$ cat src/rtl/inst_fetch_unit.sv
// Instruction-fetch unit: owns the PC, drives a zero-latency ROM, buffers {pc,inst} in a small FIFO
// and hands them to IF/ID over valid/ready. Optional range check enabled by FETCH_BOUND_CHECK_EN.
module inst_fetch_unit #(
  parameter logic [31:0] RESET_PC  = 32'h0000_0000,
  parameter int          FB_DEPTH  = 2,
  parameter int          ROM_WORDS = 128
) (
  input  logic        clk,
  input  logic        rst,
  input  logic        branch_flag_i,
  input  logic [31:0] branch_target_address_i,
  input  logic        id_ready_i,
  input  logic [31:0] rom_inst_i,
  output logic        rom_ce_o,
  output logic [31:0] rom_addr_o,
  output logic        if_valid_o,
  output logic [31:0] if_pc_o,
  output logic [31:0] if_inst_o,
  output logic        fetch_err_o
);

  localparam int PTR_W = $clog2(FB_DEPTH);
  localparam int CNT_W = PTR_W + 1;

  if ((RESET_PC[1:0] != 2'b00) || (FB_DEPTH < 2) ||
      ((FB_DEPTH & (FB_DEPTH - 1)) != 0) || (ROM_WORDS < 1)) begin : g_bad_param
    $error("inst_fetch_unit: illegal parameter value");
  end

  logic [31:0]      pc;
  logic [PTR_W-1:0] rd_ptr, wr_ptr;
  logic [CNT_W-1:0] count;
  logic [31:0]      fb_pc   [FB_DEPTH];
  logic [31:0]      fb_inst [FB_DEPTH];
  logic [31:0]      hold_pc, hold_inst;
  logic             redirect, has_space, in_range, push, pop;

  assign rom_addr_o = pc;
  assign if_valid_o = (count != '0);

  // A redirect discards the buffer, so a simultaneous handshake is not a real pop.
  assign redirect  = rom_ce_o & branch_flag_i;
  assign pop       = if_valid_o & id_ready_i & ~redirect;
  assign has_space = (count < CNT_W'(FB_DEPTH)) | (if_valid_o & id_ready_i);
  assign push      = rom_ce_o & ~branch_flag_i & has_space & in_range;

`ifdef FETCH_BOUND_CHECK_EN
  localparam logic [29:0] ROM_LIMIT = 30'(ROM_WORDS);
  logic fetch_err;

  assign in_range    = (pc[31:2] < ROM_LIMIT);
  assign fetch_err_o = fetch_err;

  always_ff @(posedge clk or negedge rst) begin
    if (!rst) begin
      fetch_err <= 1'b0;
    end else if (rom_ce_o && !branch_flag_i && has_space && !in_range) begin
      fetch_err <= 1'b1;
    end
  end
`else
  assign in_range    = 1'b1;
  assign fetch_err_o = 1'b0;
`endif

  // NOTE: state registers use non-blocking assignments so every flop samples pre-edge values.
  always_ff @(posedge clk or negedge rst) begin
    if (!rst) begin
      rom_ce_o <= 1'b0;
      pc       <= RESET_PC;
      rd_ptr   <= '0;
      wr_ptr   <= '0;
      count    <= '0;
    end else begin
      rom_ce_o <= 1'b1;
      if (redirect) begin
        pc     <= branch_target_address_i & ~32'h3;
        rd_ptr <= '0;
        wr_ptr <= '0;
        count  <= '0;
      end else begin
        if (push) begin
          pc     <= pc + 32'd4;
          wr_ptr <= wr_ptr + PTR_W'(1);
        end
        if (pop) rd_ptr <= rd_ptr + PTR_W'(1);
        case ({push, pop})
          2'b10:   count <= count + CNT_W'(1);
          2'b01:   count <= count - CNT_W'(1);
          default: count <= count;
        endcase
      end
    end
  end

  // NOTE: buffer storage has no reset; entries are only observed once count marks them valid.
  always_ff @(posedge clk) begin
    if (push) begin
      fb_pc[wr_ptr]   <= pc;
      fb_inst[wr_ptr] <= rom_inst_i;
    end
  end

  // Remember the last presented head so the outputs hold steady while the buffer is empty.
  always_ff @(posedge clk or negedge rst) begin
    if (!rst) begin
      hold_pc   <= '0;
      hold_inst <= '0;
    end else if (if_valid_o) begin
      hold_pc   <= fb_pc[rd_ptr];
      hold_inst <= fb_inst[rd_ptr];
    end
  end

  assign if_pc_o   = if_valid_o ? fb_pc[rd_ptr]   : hold_pc;
  assign if_inst_o = if_valid_o ? fb_inst[rd_ptr] : hold_inst;

endmodule
$ cat config.mk
export PLATFORM = asap7
export DESIGN_NAME = inst_fetch_unit
export DESIGN_NICKNAME = d
export VERILOG_FILES = /design/src/rtl/inst_fetch_unit.sv
export SDC_FILE = /design/constraint.sdc
export NUM_CORES = 1
export LEC_CHECK = 0
export BUFFER_PORTS_ARGS = -buffer_cell BUFx2_ASAP7_75t_R
export CAP_MARGIN = 30
export CORE_ASPECT_RATIO = 1.25
export CORE_MARGIN = 0.75
export CORE_UTILIZATION = 40
export CORNER = TC
export CTS_CLUSTER_DIAMETER = 15
export DETAILED_ROUTE_END_ITERATION = 7
export PLACE_DENSITY = 0.68
export SYNTH_ARGS = -nofsm -noshare
export SYNTH_HDL_FRONTEND = slang
export SYNTH_SLANG_ARGS = --single-unit
$ cat constraint.sdc
# times in ps, capacitances in fF
create_clock -name clk -period 290 [get_ports clk]
set_input_delay 29 -clock clk [delete_from_list [all_inputs] [get_ports clk]]
set_output_delay 29 -clock clk [all_outputs]
set_load 2 [all_outputs]
==> metrics.md, run 1 <==
| Metric | Value |
|---|---|
| Status | finished, violations left |
| Failing checks | setup timing |
| Vias/cell | 6.63 |
| CTS sink count | 223 |
| Power consumption | 0.00368 W |
| Starting Density | 40.6% |
| Top-area cell type share of the netlist area | 25.8% |
| Synth area leader | DFFASRHQNx1 |
| Ratio of cells with drive above 1 in the final layout | 46.2% |
| Slew @ Worst Pin | 201 ps |
| Slew Limit Headroom | 37.3% |
| Register-to-register setup slack | -10 ps |
| Final Instance Area | 200 um^2 |
| Fin worst setup slack | -75.3 ps |
| Hpwl dp | 2.20 mm |
| Drt first pass iters | 4 |
| Detailed-route wire length per cell | 2.11 um |
| CTS buffer count | 26 |
| Post-DP Area | 168 um^2 |
| Buffers added on ports | 161 |
| Core Area | 358 um^2 |
| Num rows | 78 |
| Worst Setup Start Kind | register |
| Critical path required time | 261 ps |
| Final Hold Viols | 0 |
| Pin count of the biggest net entering global routing | 64 |
| Worst ir drop on vdd | 0.00553 V |
| Max-slew violations | 0 |
| GPL Wtd Cong | 0.551 |
| Final period util | 126% |
| Die width | 18.6 um |
| H-Tree Depth | 1 |
| Fmax | 2740 MHz |
| Leakage | 167 nW |
| Post-synthesis instance total | 1070 |
| Post-synthesis register bit count | 223 |
| Cell Area, Synth | 146 um^2 |
| Ys async rst share | 44.4% |
| Mean Syn Cell Area | 0.136 um^2 |
| CP arrival | 336 ps |
| YS warnings | 1 |
| Max-Cap Viols | 0 |
| WL final | 3.79 mm |
| Hold_ws | 5.10 ps |
| Setup Viol. Count Final | 71 |
| CTS tree | done |
| Distinct cells, synth | 36 |
| Clock Tree Buf Depth | 3 |
| Pwr/cell area | 18400 nW/um^2 |
| Grt ovf | 0 |
| DRC viols | 0 |
| Die ar. | 424 um^2 |
| IO Pins | 167 |
| Synth area leaders | DFFASRHQNx1 26%, DFFHQNx1 25%, AO21x1 8.5%, NAND2x1 5.8%, OA211x2 5.7% |
| Crit path kind | register to primary output |
| Min cycle time layout | 365 ps |
| 1st-iter DRT viols | 238 |
| Most used flip-flop cell after synthesis | DFFHQNx1 |
| Sequential fraction of the synthesis area | 50.6% |
| Number of global-route vias before repair | 11240 |
| First-pass GRT wire length | 5.70 mm |
| Worst skew pair latency | 99 ps |
| Worst-path maximum fanout | 5 |
| Worst Hold Class | input port to register |
| Final worst clock skew | 7.53 ps |
| Total GRT Usage | 10.4% |
| Vias | 11897 |
| Finished Layout Cells | 1795 |
| Die height | 22.8 um |
| CTS root buffer | BUFx4 |
| Layout Nets | 1687 |
| Worst-path clk slew | 16 ps |
| Post-route setup TNS | -4463 ps |
| Diode count | 0 |
| Dpl cells | 1480 |
| Final ANT Viol Nets | 0 |
| Area growth syn-to-layout | 37.6% |
| Crit end category | primary output |
| RSZ-0062 raised after global routing | yes |
[cells in the final DEF (no fill, tap or decap), types with 2 or more instances in the layout]
| master | n |
|---|---|
| AND2x2 | 36 |
| BUFx10 | 5 |
| OR3x1 | 51 |
| OR3x2 | 2 |
| INVx3 | 2 |
| OA22x2 | 5 |
| BUFx4f | 8 |
| OR5x1 | 9 |
| BUFx6f | 21 |
| NOR2x2 | 6 |
| AO221x1 | 2 |
| TIEHIx1 | 100 |
| BUFx16f | 4 |
| AND3x1 | 13 |
| DFFHQNx1 | 124 |
| AO21x1 | 142 |
| BUFx4 | 6 |
| BUFx8 | 29 |
| BUFx3 | 125 |
| INVx2 | 2 |
| OR4x1 | 21 |
| OA21x2 | 70 |
| OR2x2 | 7 |
| BUFx12f | 11 |
| OAI21x1 | 7 |
| AOI22x1 | 2 |
| NOR2x1 | 37 |
| INVx1 | 161 |
| AOI21x1 | 6 |
| DFFASRHQNx1 | 99 |
| OA211x2 | 71 |
| OAI22x1 | 3 |
| BUFx2 | 330 |
| XNOR2x2 | 7 |
| TIELOx1 | 3 |
| AO32x1 | 2 |
| NAND2x2 | 2 |
| NAND2x1 | 95 |
[cells in the mapped netlist (3+ instances only)]
master       number
OR4x1            21
OAI21x1           7
OR2x2             9
OR5x1             9
XNOR2x2           7
NAND2x1          97
AO21x1          142
NOR2x1           42
INVx1           164
DFFHQNx1        124
DFFASRHQNx1      99
BUFx3             6
AND2x2           37
OR3x1            52
OAI22x1           3
BUFx2            67
AND3x1           13
OA21x2           70
OA22x2            5
AOI21x1           6
OA211x2          71
[worst max-delay path, stage by stage, from the launching register on]
cell	delay (ps)
DFFASRHQNx1	66
BUFx6f	32
BUFx12f	23
BUFx16f	24
OA211x2	31
AO21x1	29
BUFx3	24
[cell type report]
type	count	area, um^2
fill	1781	158
sequential	223	73.7
multi-input combinational	607	59.8
timing repair buffer	494	43.3
inverter	164	7.30
clock buffer	46	6.97
tap	156	4.55
tie	103	4.51
clock inverter	2	0.146
[metal layers]
layer  wire (um)  part of all wire, %  vias up  global-route usage [%]
M7             0                    0        -                       0
M6             0                    0        0                       0
M5            89                  2.3        0                    2.00
M4           374                  9.9      115                    2.50
M3          1960                   52      760                    22.7
M2          1360                   36     6486                    23.1
M1             -                    -     4536                       -
[through the flow]
step / util, % / setup WS (ps)
after floorplan: - / -11.1
after global placement: 46.9 / -12.3
after detailed placement: 46.9 / -13.0
after CTS: 54.9 / -74.4
after global routing: 55.9 / -88.1
final: 55.9 / -75.3
[flip-flops by register name (all words and copies together) (netlist names)]
register	cells
rd_ptr	1
count	2
rom_addr_o	30
fb_pc	60
hold_inst	32
hold_pc	32
fb_inst	64
wr_ptr	1
rom_ce_o	1
[report_power, final]
part,internal [W],switching (W)
Clock,0.000448,0.000325
Combinational,0.000750,0.000661
Sequential,0.00136,0.000137
Total,0.00256,0.00112
[kinds of logic (layout without fill, tap and decap cells)]
group / Yosys count / count (layout) / synth area share [%]
simple gates: 285 / 285 / 17.7
flops: 223 / 223 / 50.6
xor+xnor: 7 / 7 / 0.771
buf+inv: 238 / 706 / 8.74
other cells: 2 / 103 / 0.0601
compound gates: 315 / 315 / 22.1
[final timing paths]
kind	startpoint	to	cells past startpoint
hold / removal	branch_target_address_i[19]	rom_addr_o[19]$_DFFE_PN0P_	6
hold reg to reg	rom_addr_o[31]$_DFFE_PN0P_	rom_addr_o[31]$_DFFE_PN0P_	1
setup reg to reg	rom_addr_o[11]$_DFFE_PN0P_	rom_addr_o[24]$_DFFE_PN0P_	5
setup / recovery	rd_ptr$_DFFE_PN0P_	if_pc_o[31]	6
min in group asynchronous	rst	hold_inst[3]$_DFF_PN0_	6
max in group asynchronous	rst	hold_inst[10]$_DFF_PN0_	6
[repair_timing]
action | in CTS | in global routing
endpoints found under the setup margin | 76 | 127
cloned | 11 | 6
setup buffers | 14 | 10
pin swaps | 12 | 12
hold buffers | 215 | 12
endpoints found under the hold margin | 131 | 12
gates resized for setup | 104 | 28
Note: power is estimated with default switching activity, not from simulation.
==> run 2, diff against run 1 <==
==> constraint.sdc (replaced) <==
# times in ps, capacitances in fF
create_clock -name clk -period 290 [get_ports clk]
set_input_delay 29 -clock clk [delete_from_list [all_inputs] [get_ports clk]]
set_output_delay 29 -clock clk [all_outputs]
set_load 5 [all_outputs]
==> run 2 against run 1 <==
Compared with the run above: the flow still finishes with violations (setup timing); flip-flop and latch count unchanged; clock skew rose by 1.1 ps; maximum frequency up 1.3%; critical endpoint is now if_pc_o[15]; sequential power about the same; core utilization up 0.065 points; final cell count increased by 0.67%; critical path type unchanged.
==> metrics.md, run 2 (same netlist as run 1, synthesis figures left out) <==
| Metric | Value |
|---|---|
| Slew @ Worst Pin | 148 ps (was 201 ps) |
| Most frequent cells in the layout | 330 x BUFx2, 158 x INVx1, 142 x AO21x1, 138 x BUFx3, 124 x DFFHQNx1 (was 330 x BUFx2, 161 x INVx1, 142 x AO21x1, 125 x BUFx3, 124 x DFFHQNx1) |
| CTS root buffer | BUFx4 (unchanged) |
| Switching power | 0.00131 W (was 0.00112 W) |
| 1st-iter DRT viols | 308 (was 238) |
| Sw Ratio | 34.1% (was 30.5%) |
| Final ANT Viol Nets | 0 (unchanged) |
| Pin count of the biggest net entering global routing | 64 (unchanged) |
| Die height | 22.8 um (unchanged) |
| WL final | 3.78 mm (was 3.79 mm) |
| Power consumption | 0.00385 W (was 0.00368 W) |
| Leakage | 167 nW (about the same) |
| CTS buffer count | 27 (was 26) |
| Post-route setup TNS | -4157 ps (was -4463 ps) |
| Final Core Density | 56.0% (was 55.9%) |
| Clock Tree Buf Depth | 3 (unchanged) |
| Die width | 18.6 um (unchanged) |
| Ratio of cells with drive above 1 in the final layout | 46.8% (was 46.2%) |
| Max-slew violations | 0 (unchanged) |
| Max reg flops | 64 (unchanged) |
| Layout Nets | 1698 (was 1687) |
| Max-Cap Viols | 0 (unchanged) |
| First-pass GRT wire length | 5.77 mm (was 5.70 mm) |
| Hold_ws | 6.97 ps (was 5.10 ps) |
| Crit path kind | register to primary output (unchanged) |
| Critical path required time | 261 ps (about the same) |
| Clock power frac | 19.3% (was 21.0%) |
| Combinational share of power | 41.8% (was 38.3%) |
| Worst skew pair latency | 101 ps (was 99 ps) |
| Drt first pass iters | 4 (unchanged) |
| Internal Power | 0.00253 W (was 0.00256 W) |
| Pwr/cell area | 19200 nW/um^2 (was 18400 nW/um^2) |
| H-Tree Depth | 1 (unchanged) |
| CTS tree | done (unchanged) |
| Setup Viol. Count Final | 73 (was 71) |
| Area growth syn-to-layout | 37.7% (was 37.6%) |
| Worst ir drop on vdd | 0.00722 V (was 0.00553 V) |
| Seq pwr share | 38.9% (was 40.7%) |
| Final period util | 124% (was 126%) |
| Largest reg by FF count | fb_inst (unchanged) |
| Slew Limit Headroom | 53.8% (was 37.3%) |
| Hpwl dp | 2.18 mm (was 2.20 mm) |
| Worst-path maximum fanout | 21 (was 5) |
| CP arrival | 332 ps (was 336 ps) |
| Worst reg2reg path startpoint | rom_addr_o[3]$_DFFE_PN0P_ (was rom_addr_o[11]$_DFFE_PN0P_) |
| Starting Density | 40.6% (unchanged) |
| Fmax | 2770 MHz (was 2740 MHz) |
| Detailed-route wire length per cell | 2.09 um (was 2.11 um) |
| GPL Wtd Cong | 0.542 (was 0.551) |
| Crit. Startpoint | rd_ptr$_DFFE_PN0P_ (unchanged) |
| Core Area | 358 um^2 (unchanged) |
| DRC viols | 0 (unchanged) |
| Place WS | -10.5 ps (was -13.0 ps) |
| Vias | 12046 (was 11897) |
| Fin worst setup slack | -70.7 ps (was -75.3 ps) |
| Worst-path clk slew | 15 ps (was 16 ps) |
| Final worst clock skew | 8.58 ps (was 7.53 ps) |
| Grt ovf | 0 (unchanged) |
| Buffers added on ports | 161 (unchanged) |
| Diode count | 0 (unchanged) |
| Crit end category | primary output (unchanged) |
| Total GRT Usage | 10.4% (about the same) |
| Registers with the most flip-flops | fb_inst x64, fb_pc x60 (unchanged) |
| Final Hold Viols | 0 (unchanged) |
| Min cycle time layout | 361 ps (was 365 ps) |
| Worst Hold Class | input port to async pin (was input port to register) |
| CTS sink count | 223 (unchanged) |
| Number of global-route vias before repair | 11225 (was 11240) |
| Num rows | 78 (unchanged) |
| Status | finished, violations left (unchanged) |
| Die ar. | 424 um^2 (unchanged) |
| Commonest non-fill, non-tap cell in the layout | BUFx2 (unchanged) |
| Failing checks | setup timing (unchanged) |
| Vias/cell | 6.67 (was 6.63) |
| RSZ-0062 raised after global routing | yes (unchanged) |
| Worst Setup Start Kind | register (unchanged) |
| IO Pins | 167 (unchanged) |
==> run 2: changes by cell type in the layout (fill, tap and decap cells not counted), sizes merged <==
| cell | previous run | this run |
|---|---|---|
| BUF | 540 | 552 |
==> run 2: power groups by stage <==
stage               sequential, W  combinational, W  clock (W)
floorplan                 0.00152           0.00104          0
global placement          0.00152           0.00136          0
detailed placement        0.00152           0.00137          0
CTS                       0.00149           0.00157   0.000748
global route              0.00151           0.00168   0.000777
finish                    0.00150           0.00161   0.000740
==> run 2: worst paths after layout <==
kind / end / slack (ps) / cells past startpoint
max: if_pc_o[15] / -71 / 6
min in group clk: rom_addr_o[6]$_DFFE_PN0P_ / 8 / 5
max in group asynchronous: hold_inst[4]$_DFF_PN0_ / 224 / 5
min reg2reg: hold_pc[0]$_DFF_PN0_ / 56 / 1
max reg2reg: rom_addr_o[24]$_DFFE_PN0P_ / -13 / 6
min: hold_inst[22]$_DFF_PN0_ / 7 / 5
==> run 2: critical path, cell delays in order, from the launching register on <==
cell         delay, ps
DFFASRHQNx1         60
BUFx6f              30
BUFx6f              23
BUFx16f             23
OA211x2             33
AO21x1              29
BUFx3               28
==> run 2: per-stage QoR <==
step	instance area, um^2	std cells
6_report	201	1807
5_1_grt	201	1807
4_1_cts	196	1781
3_5_place_dp	168	1476
3_3_place_gp	168	1476
2_1_floorplan	150	1171
==> run 2: cell type report <==
type,count,area [um^2]
fillers,1727,158
flip-flops and latches,223,73.7
multi-input cells,607,59.6
repair buffers,504,44.0
inverters,164,7.36
clock buffers,48,6.59
well taps,156,4.55
tie cells,103,4.51
clock inverters,2,0.190
==> run 2: repair_timing <==
item | 4_1_cts | 5_1_grt
pin swaps | 17 | 26
setup buffers | 22 | 17
hold endpoints to repair | 143 | 10
hold buffers | 225 | 10
cloned | 8 | 6
resized for setup | 93 | 48
endpoints found under the setup margin | 73 | 158
==> run 2: metal layers <==
layer / global-route usage, % / vias up / wire length, um
M3: 23.0 / 754 / 1970
M2: 23.1 / 6597 / 1350
M5: 2.16 / 0 / 102
M6: 0 / 0 / 0
M7: 0 / - / 0
M4: 2.14 / 135 / 360
M1: - / 4560 / -
